--- config.mk ---
export PLATFORM = ihp-sg13g2
export DESIGN_NAME = midi_tx_arbiter
export DESIGN_NICKNAME = d
export VERILOG_FILES = /design/src/rtl/midi_tx_arbiter_pkg.sv /design/src/rtl/midi_tx_arbiter_rr_pick4.sv /design/src/rtl/midi_tx_arbiter.sv
export SDC_FILE = /design/constraint.sdc
export NUM_CORES = 1
export LEC_CHECK = 0
export BUFFER_PORTS_ARGS = -buffer_cell sg13g2_buf_2
export CAP_MARGIN = 25
export CORE_MARGIN = 22
export CORE_UTILIZATION = 46
export DETAILED_ROUTE_END_ITERATION = 7
export PLACE_DENSITY = 0.77
export SLEW_MARGIN = 15
export SYNTH_ARGS = -nofsm -noshare
export SYNTH_HDL_FRONTEND = slang
export SYNTH_SLANG_ARGS = --single-unit
export TNS_END_PERCENT = 20
--- constraint.sdc ---
create_clock -name clk -period 1.33 [get_ports clk]
set_clock_uncertainty 0.1 [all_clocks]
set_input_delay 0.0665 -clock clk [delete_from_list [all_inputs] [get_ports clk]]
set_output_delay 0.0665 -clock clk [all_outputs]
set_load 0.01 [all_outputs]
--- src/rtl/midi_tx_arbiter_pkg.sv ---
// Shared types and constants for the MIDI transmit arbiter.
package midi_tx_arbiter_pkg;

    localparam int unsigned NUM_REQ = 4;
    localparam int unsigned BYTE_W  = 8;
    localparam int unsigned IDX_W   = 2;
    localparam int unsigned CNT_W   = 8;

    typedef enum logic [1:0] {
        StIdle = 2'd0,
        StArb  = 2'd1,
        StXfer = 2'd2
    } state_e;

    // Requester index to one-hot grant/ack vector.
    function automatic logic [NUM_REQ-1:0] idx_to_onehot(input logic [IDX_W-1:0] idx);
        logic [NUM_REQ-1:0] oh;
        oh      = '0;
        oh[idx] = 1'b1;
        return oh;
    endfunction

endpackage

--- src/rtl/midi_tx_arbiter_rr_pick4.sv ---
// Combinational round-robin winner selection over four requesters.
module rr_pick4
    import midi_tx_arbiter_pkg::*;
(
    input  logic [NUM_REQ-1:0] req_i,
    input  logic [IDX_W-1:0]   ptr_i,
    output logic               valid_o,
    output logic [IDX_W-1:0]   idx_o
);

    logic [IDX_W-1:0] cand;

    // First requesting index at or above the pointer, wrapping 3 -> 0.
    always_comb begin
        valid_o = 1'b0;
        idx_o   = ptr_i;
        cand    = ptr_i;
        for (int unsigned k = 0; k < NUM_REQ; k++) begin
            cand = ptr_i + IDX_W'(k);
            if (!valid_o && req_i[cand]) begin
                valid_o = 1'b1;
                idx_o   = cand;
            end
        end
    end

endmodule

--- src/rtl/midi_tx_arbiter.sv ---
// Four-way message-granular arbiter feeding one shared MIDI UART transmitter.
// A granted requester keeps the transmitter until its last byte goes out or it
// idles for TIMEOUT_TICKS timebase ticks mid-message.
module midi_tx_arbiter
    import midi_tx_arbiter_pkg::*;
#(
    parameter int unsigned TIMEOUT_TICKS = 255
) (
    input  logic                      clk,
    input  logic                      rst,
    input  logic                      clk_en,
    input  logic [NUM_REQ-1:0]        req,
    input  logic [NUM_REQ*BYTE_W-1:0] data,
    input  logic [NUM_REQ-1:0]        last,
    output logic [NUM_REQ-1:0]        ack,
    output logic [NUM_REQ-1:0]        grant,
    output logic                      tx_valid,
    output logic [BYTE_W-1:0]         tx_data,
    input  logic                      tx_ready,
    output logic                      timeout_err
);

    localparam logic [CNT_W-1:0] TimeoutCnt = CNT_W'(TIMEOUT_TICKS);

    state_e             state_q;
    logic [IDX_W-1:0]   ptr_q;
    logic [IDX_W-1:0]   owner_q;
    logic [NUM_REQ-1:0] grant_q;
    logic [CNT_W-1:0]   idle_cnt_q;
    logic               timeout_err_q;

    logic               pick_valid;
    logic [IDX_W-1:0]   pick_idx;
    logic [BYTE_W-1:0]  byte_arr [NUM_REQ];

    logic               in_xfer;
    logic               owner_req;
    logic               owner_last;
    logic               xfer_fire;
    logic [CNT_W-1:0]   idle_cnt_d;
    logic               timeout_hit;

    for (genvar g = 0; g < NUM_REQ; g++) begin : g_bytes
        assign byte_arr[g] = data[g*BYTE_W +: BYTE_W];
    end

    rr_pick4 u_pick (
        .req_i   (req),
        .ptr_i   (ptr_q),
        .valid_o (pick_valid),
        .idx_o   (pick_idx)
    );

    // Datapath to the transmitter and the transfer/idle-tick decode.
    always_comb begin
        in_xfer     = (state_q == StXfer);
        owner_req   = req[owner_q];
        owner_last  = last[owner_q];
        tx_valid    = in_xfer & owner_req;
        tx_data     = in_xfer ? byte_arr[owner_q] : '0;
        xfer_fire   = tx_valid & tx_ready;
        ack         = xfer_fire ? idx_to_onehot(owner_q) : '0;
        idle_cnt_d  = idle_cnt_q + CNT_W'(1);
        // owner_req low here, so a reasserting owner always clears instead.
        timeout_hit = in_xfer & ~owner_req & clk_en & (idle_cnt_d == TimeoutCnt);
    end

    assign grant       = grant_q;
    assign timeout_err = timeout_err_q;

    // Arbitration FSM with registered grant, pointer, idle counter and timeout pulse.
    always_ff @(posedge clk) begin
        if (rst) begin
            state_q       <= StIdle;
            ptr_q         <= '0;
            owner_q       <= '0;
            grant_q       <= '0;
            idle_cnt_q    <= '0;
            timeout_err_q <= 1'b0;
        end else begin
            timeout_err_q <= 1'b0;
            unique case (state_q)
                StIdle: begin
                    grant_q <= '0;
                    if (|req) begin
                        state_q <= StArb;
                    end
                end
                StArb: begin
                    idle_cnt_q <= '0;
                    if (pick_valid) begin
                        owner_q <= pick_idx;
                        grant_q <= idx_to_onehot(pick_idx);
                        state_q <= StXfer;
                    end else begin
                        state_q <= StIdle;
                    end
                end
                StXfer: begin
                    if (xfer_fire && owner_last) begin
                        state_q    <= StIdle;
                        grant_q    <= '0;
                        ptr_q      <= owner_q + IDX_W'(1);
                        idle_cnt_q <= '0;
                    end else if (timeout_hit) begin
                        state_q       <= StIdle;
                        grant_q       <= '0;
                        ptr_q         <= owner_q + IDX_W'(1);
                        idle_cnt_q    <= '0;
                        timeout_err_q <= 1'b1;
                    end else if (xfer_fire || owner_req) begin
                        idle_cnt_q <= '0;
                    end else if (clk_en) begin
                        idle_cnt_q <= idle_cnt_d;
                    end
                end
                default: begin
                    state_q <= StIdle;
                    grant_q <= '0;
                end
            endcase
        end
    end

endmodule

==> results summary, run 1 <==
The run finished, with violations left. The final reports fail on setup timing. The H-tree was split into 2 levels. The largest net degree at the start of global routing came out at 9. The leakage power total came out at 126 nW. Leaving out fill and tap cells, the most frequent cell in the layout is buf_2. For this run, the number of Yosys warnings is 1.

The via count of the first global-routing pass came to between 1500 and 2000. Clock tree synthesis selected as its root buffer the cell buf_4. The share of the yosys chip area belonging to registers came out at 35.1%. The slowest cell on the critical path is dfrbpq_1. The placed wire-length estimate came out at approximately 5300 um. After floorplanning, the core was sized to cover 0.00541 sq mm.

The final weighted congestion of routability-driven global placement came out at between 0.4 and 0.5. The remaining number of nets flagged by the antenna check after routing came out at 0. The number of placed instances, taps included came out at 270.

The non-filler instance count after layout is 289. The I/O pin count came out at between 60 and 70. Setup violations remaining at the end of the flow were counted as 13.

The number of DRC violations after detailed-routing iteration 0 is between 60 and 70. The number of distinct standard cells referenced by the synthesized netlist came out at 29. In the synthesized netlist, mux cells make up roughly 18% of the area.

The first-pass GRT wire length came out at 10200 um. The initial antenna violation count came out at 0. Signal routing reaches up to Metal4. The max-slew violation count was 0. The critical path is of the reg2reg type.

The worst max-slew margin expressed relative to the limit is between 80 and 90%. The period utilization came out at 106%. The final worst-path setup slack came out at -0.0756 ns.

The pre-antenna-repair detailed-routing pass consisted of 4 iterations. By area, the combinational part of the netlist is dominated by simple AND/OR/NAND/NOR gates. In this design, the critical path's most frequently occurring cell is buf_1.

After synthesis, the cell types taking the most area are dfrbpq_1 35%, mux4_1 14%, and2_1 4.4%. STA classifies the critical path startpoint as a flop. The clock transition at the register clock pins on the worst setup and hold paths after CTS is roughly 0.040 ns. The largest driver fanout on the critical path is 7. For the worst setup path, the data arrival time is about 1.4 ns.

At the pin with the least slew margin, the transition time is 0.272 ns. The routed design uses ~150 um of Metal4 wire. The share of the synthesized area in the top cell type came out at 35.1%.

The area fraction in compound gates after synthesis is 10.1%. The detailed-routed wire length on Metal3 came out at between 2000 and 2500 um. Once the floorplan was initialized, standard cells occupied between 40% and 50% of the core.

The remaining global-route overflow is 0. The worst hold margin is between 0.15 and 0.2 ns. The area growth from synthesis to layout is 40.3%.

The min-delay analysis places its worst path in the category in2reg. The critical path goes through nand3_1 -> buf_1 -> o21ai_1 -> buf_1 -> a221oi_1 -> buf_2 -> nor2_2 -> mux2_1 -> nor2b_1. The detailed router put a total of roughly 4000 um of wire on Metal2. The detailed-route vias per instance is 5.49. The area share of and/or/nand/nor cells after synthesis is 32.4%.

Setup repair after global routing could not meet its margin everywhere. The sink count of the clock tree is 19. The fraction of final layout cells sized beyond drive strength 1 came out at 29.4%. The max-cap violation count came out at 0. In this run the power density over the cells is 359 mW/mm^2. The final-report hold violation count came out at 0.

The count of filler cells inserted in the layout is between 200 and 300. The die span in y came out at approximately 120 um. The cell area that synthesis handed to floorplanning was 0.00265 sq mm. During tapcell insertion the tool placed 0 well taps.

Subtracting the final worst setup slack from the clock period gives approximately 1.4 ns. The full die area came out at 0.0144 sq mm. Among all flip-flop cells after synthesis, the most frequent one is dfrbpq_1.

The net total in the final layout is about 330. STA classifies the critical path endpoint as a flop. The highest ir drop seen on vdd came out at about 2.8 mV. The quantity of I/O buffers inserted on ports is 61. The xor/xnor share of the synthesized area came out at less than 1%. The combined buffer and inverter count along the critical path came out at 3.

For the worst setup path, the data required time is about 1.3 ns. The instance count of the mapped netlist came out at 168. In the layout the commonest cells are 68 x buf_2, 35 x buf_1, 19 x tiehi, 16 x nor2_1. The overall via count from detail_route came out at between 1500 and 2000.

The all-layer global routing usage came out at between 6 and 7%. Summed over all layers, the routed wires come to between 6000 and 7000 um. For this run, the slowest stage of the critical path takes between 0.15 and 0.2 ns.

The average instance area after synthesis came out at around 16 sq um. The number of rows created at floorplan came out at 19. The CTS buffer count is 5. The wire length per cell after detailed routing came out at 22.5 um. The remaining routing DRC violations came out at 0.

The synthesized flop and latch total is 19. The max-fanout violation count is 0. The cell taking the most area after synthesis is dfrbpq_1. The deepest clock path buffer count came out at 2. The clock insertion delay at the later pin of the skew report is 0.19 ns. The number of antenna repair diodes is 0. On the critical path the largest part of the delay comes from simple AND/OR/NAND/NOR gates. TritonCTS built the clock tree. The maximum clock frequency came out at slightly above 700 MHz. The die span in x came out at between 100 and 150 um.
-- tightest hold or removal path, stage by stage --
cell and delay, ns:
buf_2 0.09, nor4_1 0.08, nor4_1 0.12
-- flip-flops by register name, indices dropped and copies added, names as in the netlist --
| name | flops |
|---|---|
| ptr_q | 2 |
| owner_q | 2 |
| idle_cnt_q | 8 |
| grant | 4 |
| timeout_err | 1 |
| state_q | 2 |
-- routing by layer --
layer,up-vias,track usage (%)
Metal1,853,-
Metal2,698,18.7
Metal3,35,8.44
Metal4,0,0.0671
Metal5,-,0
-- per-stage QoR --
stage          TNS (ns)  power (mW)  util, %  instance area, sq um  worst slack, ns
6_report         -0.596        1.33     68.7                  3720          -0.0756
5_1_grt           -2.08        1.38     68.7                  3720           -0.178
3_3_place_gp     -0.215        1.05     64.7                  3500          -0.0549
3_5_place_dp     -0.461        1.06     64.7                  3500          -0.0865
2_1_floorplan    -0.300       0.955        -                  2790          -0.0751
4_1_cts          -0.235        1.33     68.1                  3690          -0.0394
-- what timing repair did --
item                                    4_1_cts  5_1_grt
resized for setup                             6        6
gates cloned                                  0        0
setup buffers                                11        2
hold buffers                                  1        0
endpoints found under the setup margin       20       23
pin swaps                                     8        4
endpoints found under the hold margin         2        0
-- layout make-up --
class                      instances  area (sq um)  area share (%)
timing repair buffer             106           925            24.9
clock inverter                     1          5.44           0.146
inverter                           1          5.44           0.146
tie                               19           138            3.71
clock buffer                       5          72.6            1.95
sequential                        19           942            25.3
multi-input combinational        138          1630            43.9
-- cell families after synthesis --
| logic type | after synthesis |
|---|---|
| other cells | 1 |
| mux | 16 |
| xor+xnor | 1 |
| flops | 19 |
| compound gates | 27 |
| buf+inv | 10 |
| simple gates | 94 |
-- synth_stat cells (6+ instances only) --
library cell  number
and2_1            13
mux4_1            10
nor2b_1           13
nor3_1             6
buf_1              6
a21oi_1           11
nand2_1           11
nand2b_1          10
nand3_1            7
dfrbpq_1          19
o21ai_1            9
mux2_1             6
nor2_1            16
-- worst paths after layout --
| check | start | endpoint | slack (ns) | cells after the start |
|---|---|---|---|---|
| worst max-delay path | idle_cnt_q[1] | idle_cnt_q[0] | -0.08 | 9 |
| worst min-delay path | req[2] | state_q[0] | 0.16 | 3 |
| worst max register to register | idle_cnt_q[1] | idle_cnt_q[0] | -0.08 | 9 |
| worst min register to register | state_q[0] | state_q[0] | 0.23 | 1 |
-- report_power, final --
part | internal (mW) | switching (mW)
Clock | 0.140 | 0.133
Combinational | 0.144 | 0.115
Sequential | 0.793 | 0.00862
(Power assumes the default switching activity.)
==> run 2: changes to the inputs <==
CORE_MARGIN = default   (was 22)
CORE_UTILIZATION = 51   (was 46)
PLACE_DENSITY = 0.81   (was 0.77)
clock period = 1.8 ns   (was 1.33 ns; I/O delays follow)
==> run 2 against run 1 <==
The flow now finishes without violations; setup slack improved by 0.30 ns; critical path depth fell by 3; die area is 20% lower; cell count fell by 12%; combinational power down 32%; register-to-register slack better by 0.30 ns; maximum frequency shrank 11%; global-route usage rose by 1.5 points; clock power fell by 26%; via count is 5.3% lower; sequential cell count is the same; sequential power down 26%.
==> results summary, run 2 (synthesis results as in run 1) <==
The highest ir drop seen on vdd is 3.79 mV (was 2.83 mV). The arrival time at the worst endpoint came out at 1.54 ns (was 1.37 ns). The number of DRC violations after detailed-routing iteration 0 is 82 (was 63). The critical path class is reg2reg (unchanged). The relative area change from synthesis to final layout is 29.2% (was 40.3%).

The remaining number of nets flagged by the antenna check after routing came out at 0 (unchanged). The share of the core filled with cells is 70.4% (was 68.7%). The placed wire-length estimate is 5250 um (was 5320 um).

The worst max-slew margin expressed relative to the limit is 86.6% (was 89.2%). The max-cap violation count came to 0 (unchanged). The sum of routed wire segments on Metal2 came out at 3930 um (was 4040 um).

The final weighted congestion of routability-driven global placement came out at 0.481 (was 0.490). The total power of the final layout was 970 uW (was 1.33 mW). The area of the core region is 0.00487 sq mm (was 0.00541 sq mm). The remaining global-route overflow came out at 0 (unchanged). The clock transition at the register clock pins on the worst setup and hold paths after CTS is 0.04 ns (about the same). The accumulated negative setup slack is 0 ns (was -0.596 ns). The number of tapcells is 0 (unchanged).

The slowest cell on the critical path is dfrbpq_1 (unchanged). The overall via count from detail_route is 1502 (was 1586). The CTS tree was built (unchanged). The max-fanout violation count came out at 0 (unchanged).

The wire length after detailed routing was 6340 um (was 6490 um). The initial antenna violation count is 0 (unchanged). The wire length per cell after detailed routing is 24.8 um (was 22.5 um). The fraction of final layout cells sized beyond drive strength 1 came out at 27.5% (was 29.4%). The period utilization came out at 87.5% (was 106%). The net total in the final layout is 300 (was 334). The leading cell type in the layout, fill and taps excluded is buf_2 (unchanged). The remaining routing DRC violations came out at 0 (unchanged). The flip-flop count of the largest register after layout is 8 (unchanged). The leakage power total is 108 nW (was 126 nW). The post-CTS setup buffer count came to 0 (was 11). The largest driver fanout on the critical path came out at 6 (was 7). The H-tree depth was 2 (unchanged). The first-pass iteration count of the detailed router came out at 4 (unchanged).

The endpoint kind of the worst setup timing path was a flop (unchanged). The full die area is 0.0115 sq mm (was 0.0144 sq mm). The post-layout minimum cycle time came out at 1.57 ns (was 1.41 ns).

The family of cells with the greatest summed delay on the critical path was compound AO/OA/AOI/OAI gates (was simple AND/OR/NAND/NOR gates). The detailed-routed wire length on Metal3 is 2280 um (was 2300 um). The quantity of I/O buffers inserted on ports came out at 61 (unchanged). The final-report hold violation count came out at 0 (unchanged). The Metal4 routed wirelength is 120 um (was 150 um).

The die span in x came out at 107 um (was 120 um). The non-filler instance count after layout came out at 255 (was 289). The deepest clock path buffer count was 2 (unchanged). The initial standard-cell utilization of the core is 54.5% (was 49.0%).

The power per standard cell area came out at 283 mW/mm^2 (was 359 mW/mm^2). The via count of the first global-routing pass was 1425 (was 1610). The first-pass GRT wire length is 9760 um (was 10200 um). The CTS buffer count came out at 5 (unchanged). The number of rows created at floorplan came out at 18 (was 19). The final setup violation count came out at 0 (was 13). The all-layer global routing usage is 7.99% (was 6.46%). The max-slew violation count came out at 0 (unchanged). The actual transition at the worst max-transition pin came out at 0.336 ns (was 0.272 ns). The maximum clock frequency is 635 MHz (was 711 MHz).

Status: finished, final reports clean (was finished, violations left). Leading cell types in the layout, fill and taps excluded: 61 x buf_2, 19 x dfrbpq_1, 19 x tiehi, 16 x nor2_1 (was 68 x buf_2, 35 x buf_1, 19 x tiehi, 16 x nor2_1). Ordered cell list for the critical path: nand4_1 -> or3_1 -> a221oi_1 -> a21oi_2 -> a22oi_1 -> mux2_1 (was nand3_1 -> buf_1 -> o21ai_1 -> buf_1 -> a221oi_1 -> buf_2 -> nor2_2 -> mux2_1 -> nor2b_1). The sink count of the clock tree is 19 (unchanged). Setup repair after global routing missed its margin: no (was yes). The I/O pin count came out at 62 (unchanged). The type of the worst min-delay path is in2reg (unchanged). The die span in y is 107 um (was 120 um). The combined buffer and inverter count along the critical path is 0 (was 3). The count of filler cells inserted in the layout is 243 (was 290). The detailed-route vias per instance came to 5.89 (was 5.49).

The number of antenna repair diodes was 0 (unchanged). The number of placed instances, taps included came out at 248 (was 270). The required time at the endpoint of the critical path is 1.77 ns (was 1.30 ns). The cell chosen for the clock root was buf_4 (unchanged). The top register by number of flip-flops is idle_cnt_q (unchanged). The kind of launch point of the worst setup path is a flop (unchanged).

The clock insertion delay at the later pin of the skew report is 0.19 ns (about the same). The critical path's largest stage delay came to 0.25 ns (was 0.19 ns). The largest net degree at the start of global routing is 9 (unchanged).
## run 2: path summary, 6_finish.rpt
| path | startpoint | to | slack (ns) | cells past startpoint |
|---|---|---|---|---|
| max | idle_cnt_q[3] | grant[1] | 0.23 | 6 |
| min | req[1] | state_q[0] | 0.16 | 3 |
| max reg2reg | idle_cnt_q[3] | grant[1] | 0.23 | 6 |
| min reg2reg | state_q[1] | state_q[0] | 0.19 | 1 |
## run 2: power breakdown
part           internal [mW]  switching, mW  total (mW)
Sequential             0.585        0.00788       0.593
Clock                  0.104         0.0982       0.202
Combinational         0.0937         0.0819       0.176
## run 2: worst min-delay path: cells and delay by family
family                 cells  cell delay, ns
buffers and inverters      1            0.08
AND/OR/NAND/NOR            2            0.19
## run 2: stage by stage
step	setup slack [ns]	hold WS (ns)	cell area, sq um
finish	0.225	0.161	3430
global route	0.104	0.228	3430
CTS	0.239	0.169	3430
detailed placement	0.260	0.157	3330
global placement	0.292	0.158	3330
floorplan	0.341	0.154	2780
## run 2: routing by layer
layer	part of all wire, %	global-route usage [%]	vias to the layer above
Metal1	-	-	787
Metal2	62	23.5	691
Metal3	36	10.1	24
Metal4	1.9	0	0
Metal5	0	0	-
## run 2: cell type report
cell class / count / area, sq um / area share [%]
Sequential cell: 19 / 931 / 27.2
Clock buffer: 5 / 72.6 / 2.12
Multi-Input combinational cell: 138 / 1630 / 47.6
Clock inverter: 1 / 5.44 / 0.159
Tie cell: 19 / 138 / 4.03
Inverter: 1 / 5.44 / 0.159
Timing Repair Buffer: 72 / 642 / 18.7
## run 2: repair_timing
item	4_1_cts	5_1_grt
endpoints found under the hold margin	3	0
hold buffers	1	0
resized for setup	0	0
==> run 3: changes to the inputs <==
==> constraint.sdc (replaced) <==
create_clock -name clk -period 1.8 [get_ports clk]
set_clock_uncertainty 0.1 [all_clocks]
set_input_delay 0.36 -clock clk [delete_from_list [all_inputs] [get_ports clk]]
set_output_delay 0.36 -clock clk [all_outputs]
set_load 0.01 [all_outputs]
==> run 3 against run 2 <==
Critical path type is now reg2out; sequential share of layout area rose by 0.10 points; cell count fell by 0.39%; clock-buffer cell count did not move; power fell by 0.41%; register-to-register slack got worse by 0.04 ns.
==> results summary, run 3 (synthesis results as in run 1) <==
The power per standard cell area is 283 mW/mm^2 (about the same). The first-pass GRT wire length came to 9810 um (was 9760 um). The combined buffer and inverter count along the critical path is 2 (was 0).

The number of rows created at floorplan was 18 (unchanged). The critical path's largest stage delay was 0.29 ns (was 0.25 ns). The area of the core region was 0.00487 sq mm (unchanged). The largest driver fanout on the critical path was 8 (was 6). The CTS buffer count came to 5 (unchanged). The clock insertion delay at the later pin of the skew report came out at 0.19 ns (about the same). The final setup violation count is 0 (unchanged). The CTS tree was built (unchanged). The final weighted congestion of routability-driven global placement came out at 0.478 (was 0.481). The detailed-routed wire length on Metal3 is 2280 um (about the same). The via count of the first global-routing pass came out at 1514 (was 1425). The cell chosen for the clock root is buf_4 (unchanged). The fraction of final layout cells sized beyond drive strength 1 is 28.3% (was 27.5%). The H-tree depth came out at 2 (unchanged). The worst max-slew margin expressed relative to the limit is 86.7% (was 86.6%). The die span in y came out at 107 um (unchanged). The placed wire-length estimate is 5260 um (was 5250 um).

Status: finished, final reports clean (unchanged). The top register by number of flip-flops is idle_cnt_q (unchanged). The highest ir drop seen on vdd came out at 2.61 mV (was 3.79 mV).

The wire length per cell after detailed routing is 24.7 um (was 24.8 um). The flip-flop count of the largest register after layout is 8 (unchanged). The initial antenna violation count came out at 0 (unchanged). The maximum clock frequency is 611 MHz (was 635 MHz). The full die area was 0.0115 sq mm (unchanged). The relative area change from synthesis to final layout came out at 28.7% (was 29.2%).

The max-cap violation count is 0 (unchanged). The net total in the final layout is 299 (was 300). The leakage power total came out at 108 nW (about the same). The most numerous cell type found on the critical path is buf_2. Setup repair after global routing missed its margin: no (unchanged). The actual transition at the worst max-transition pin is 0.334 ns (was 0.336 ns).

The remaining global-route overflow is 0 (unchanged). The remaining routing DRC violations is 0 (unchanged). The accumulated negative setup slack is 0 ns (unchanged). The family of cells with the greatest summed delay on the critical path is buffers and inverters (was compound AO/OA/AOI/OAI gates). The overall via count from detail_route came out at 1473 (was 1502). The post-layout minimum cycle time was 1.64 ns (was 1.57 ns). The remaining number of nets flagged by the antenna check after routing came out at 0 (unchanged). The total power of the final layout came out at 966 uW (was 970 uW). The endpoint kind of the worst setup timing path is a primary output (was flop).

The first-pass iteration count of the detailed router came out at 4 (unchanged). The all-layer global routing usage is 8.01% (was 7.99%). The sum of routed wire segments on Metal2 was 3860 um (was 3930 um).

The period utilization came out at 90.9% (was 87.5%). The final-report hold violation count is 0 (unchanged). The kind of launch point of the worst setup path is a flop (unchanged). The max-fanout violation count is 0 (unchanged). The I/O pin count came out at 62 (unchanged). The clock transition at the register clock pins on the worst setup and hold paths after CTS came out at 0.04 ns (about the same). The post-placement worst setup slack was 0.171 ns (was 0.260 ns). The number of tapcells came out at 0 (unchanged).

The quantity of I/O buffers inserted on ports is 61 (unchanged). The initial standard-cell utilization of the core is 54.5% (unchanged). Ordered cell list for the critical path: buf_2 -> mux4_1 -> and2_1 -> buf_2 (was nand4_1 -> or3_1 -> a221oi_1 -> a21oi_2 -> a22oi_1 -> mux2_1). The sink count of the clock tree came out at 19 (unchanged). The Metal4 routed wirelength came to 125 um (was 120 um). The required time at the endpoint of the critical path is 1.34 ns (was 1.77 ns). The type of the worst min-delay path is reg2reg (was in2reg). The slowest cell on the critical path was mux4_1 (was dfrbpq_1). The number of antenna repair diodes came out at 0 (unchanged). Leading cell types in the layout, fill and taps excluded: 63 x buf_2, 19 x dfrbpq_1, 19 x tiehi, 16 x nor2_1 (was 61 x buf_2, 19 x dfrbpq_1, 19 x tiehi, 16 x nor2_1).

The deepest clock path buffer count came to 2 (unchanged). The largest net degree at the start of global routing came to 9 (unchanged). The critical path class is reg2out (was reg2reg). The wire length after detailed routing came out at 6270 um (was 6340 um). The leading cell type in the layout, fill and taps excluded is buf_2 (unchanged).

The detailed-route vias per instance is 5.80 (was 5.89). The arrival time at the worst endpoint is 1.18 ns (was 1.54 ns). The max-slew violation count came out at 0 (unchanged). The final worst-path setup slack came out at 0.163 ns (was 0.225 ns). The number of DRC violations after detailed-routing iteration 0 came out at 68 (was 82).

The die span in x came out at 107 um (unchanged).
run 3: cell count changes in the layout (fill, tap and decap cells not counted), sizes merged:
| cell | delta |
|---|---|
| dlygate4sd3 | -1 |
run 3: what timing repair did:
action	in CTS	in global routing
endpoints found under the setup margin	0	2
resized for setup	0	1
hold buffers	0	0
setup buffers	0	0
run 3: worst reg2reg max path: stages (launching register included):
cell and delay, ns:
dfrbpq_1 0.24, nand4_1 0.18, or3_1 0.20, a221oi_1 0.20, a21oi_2 0.10, a22oi_1 0.25
mux2_1 0.22
run 3: worst paths after layout:
check / cells after the start / slack (ns) / endpoint / from
min reg2reg: 1 / 0.20 / state_q[0] / state_q[1]
max: 4 / 0.16 / tx_data[1] / owner_q[0]
max reg2reg: 6 / 0.19 / grant[0] / idle_cnt_q[3]
min: 1 / 0.20 / state_q[0] / state_q[1]
run 3: through the flow:
step	hold slack, ns	util, %	cells	area, sq um
after floorplan	0.165	-	186	2780
after global placement	0.176	68.5	248	3330
after detailed placement	0.182	68.5	248	3330
after CTS	0.193	70.1	254	3410
after global routing	0.221	70.1	254	3410
final	0.196	70.1	254	3410
run 3: layout make-up:
| cell class | instances | area (sq um) |
|---|---|---|
| clock buffers | 5 | 72.6 |
| clock inverters | 1 | 5.44 |
| fillers | 245 | 1450 |
| inverters | 1 | 5.44 |
| multi-input cells | 138 | 1630 |
| flip-flops and latches | 19 | 931 |
| tie cells | 19 | 138 |
| repair buffers | 71 | 630 |
run 3: per-layer routing:
layer	share of wire, %	up-vias	global-route usage, %
Metal5	0	-	0
Metal4	2.0	0	0
Metal3	36	28	10.9
Metal2	62	660	22.6
Metal1	-	785	-
run 3: power breakdown:
group,switching (mW),internal [mW]
registers,0.00841,0.585
clock network,0.0946,0.104
logic,0.0818,0.0928
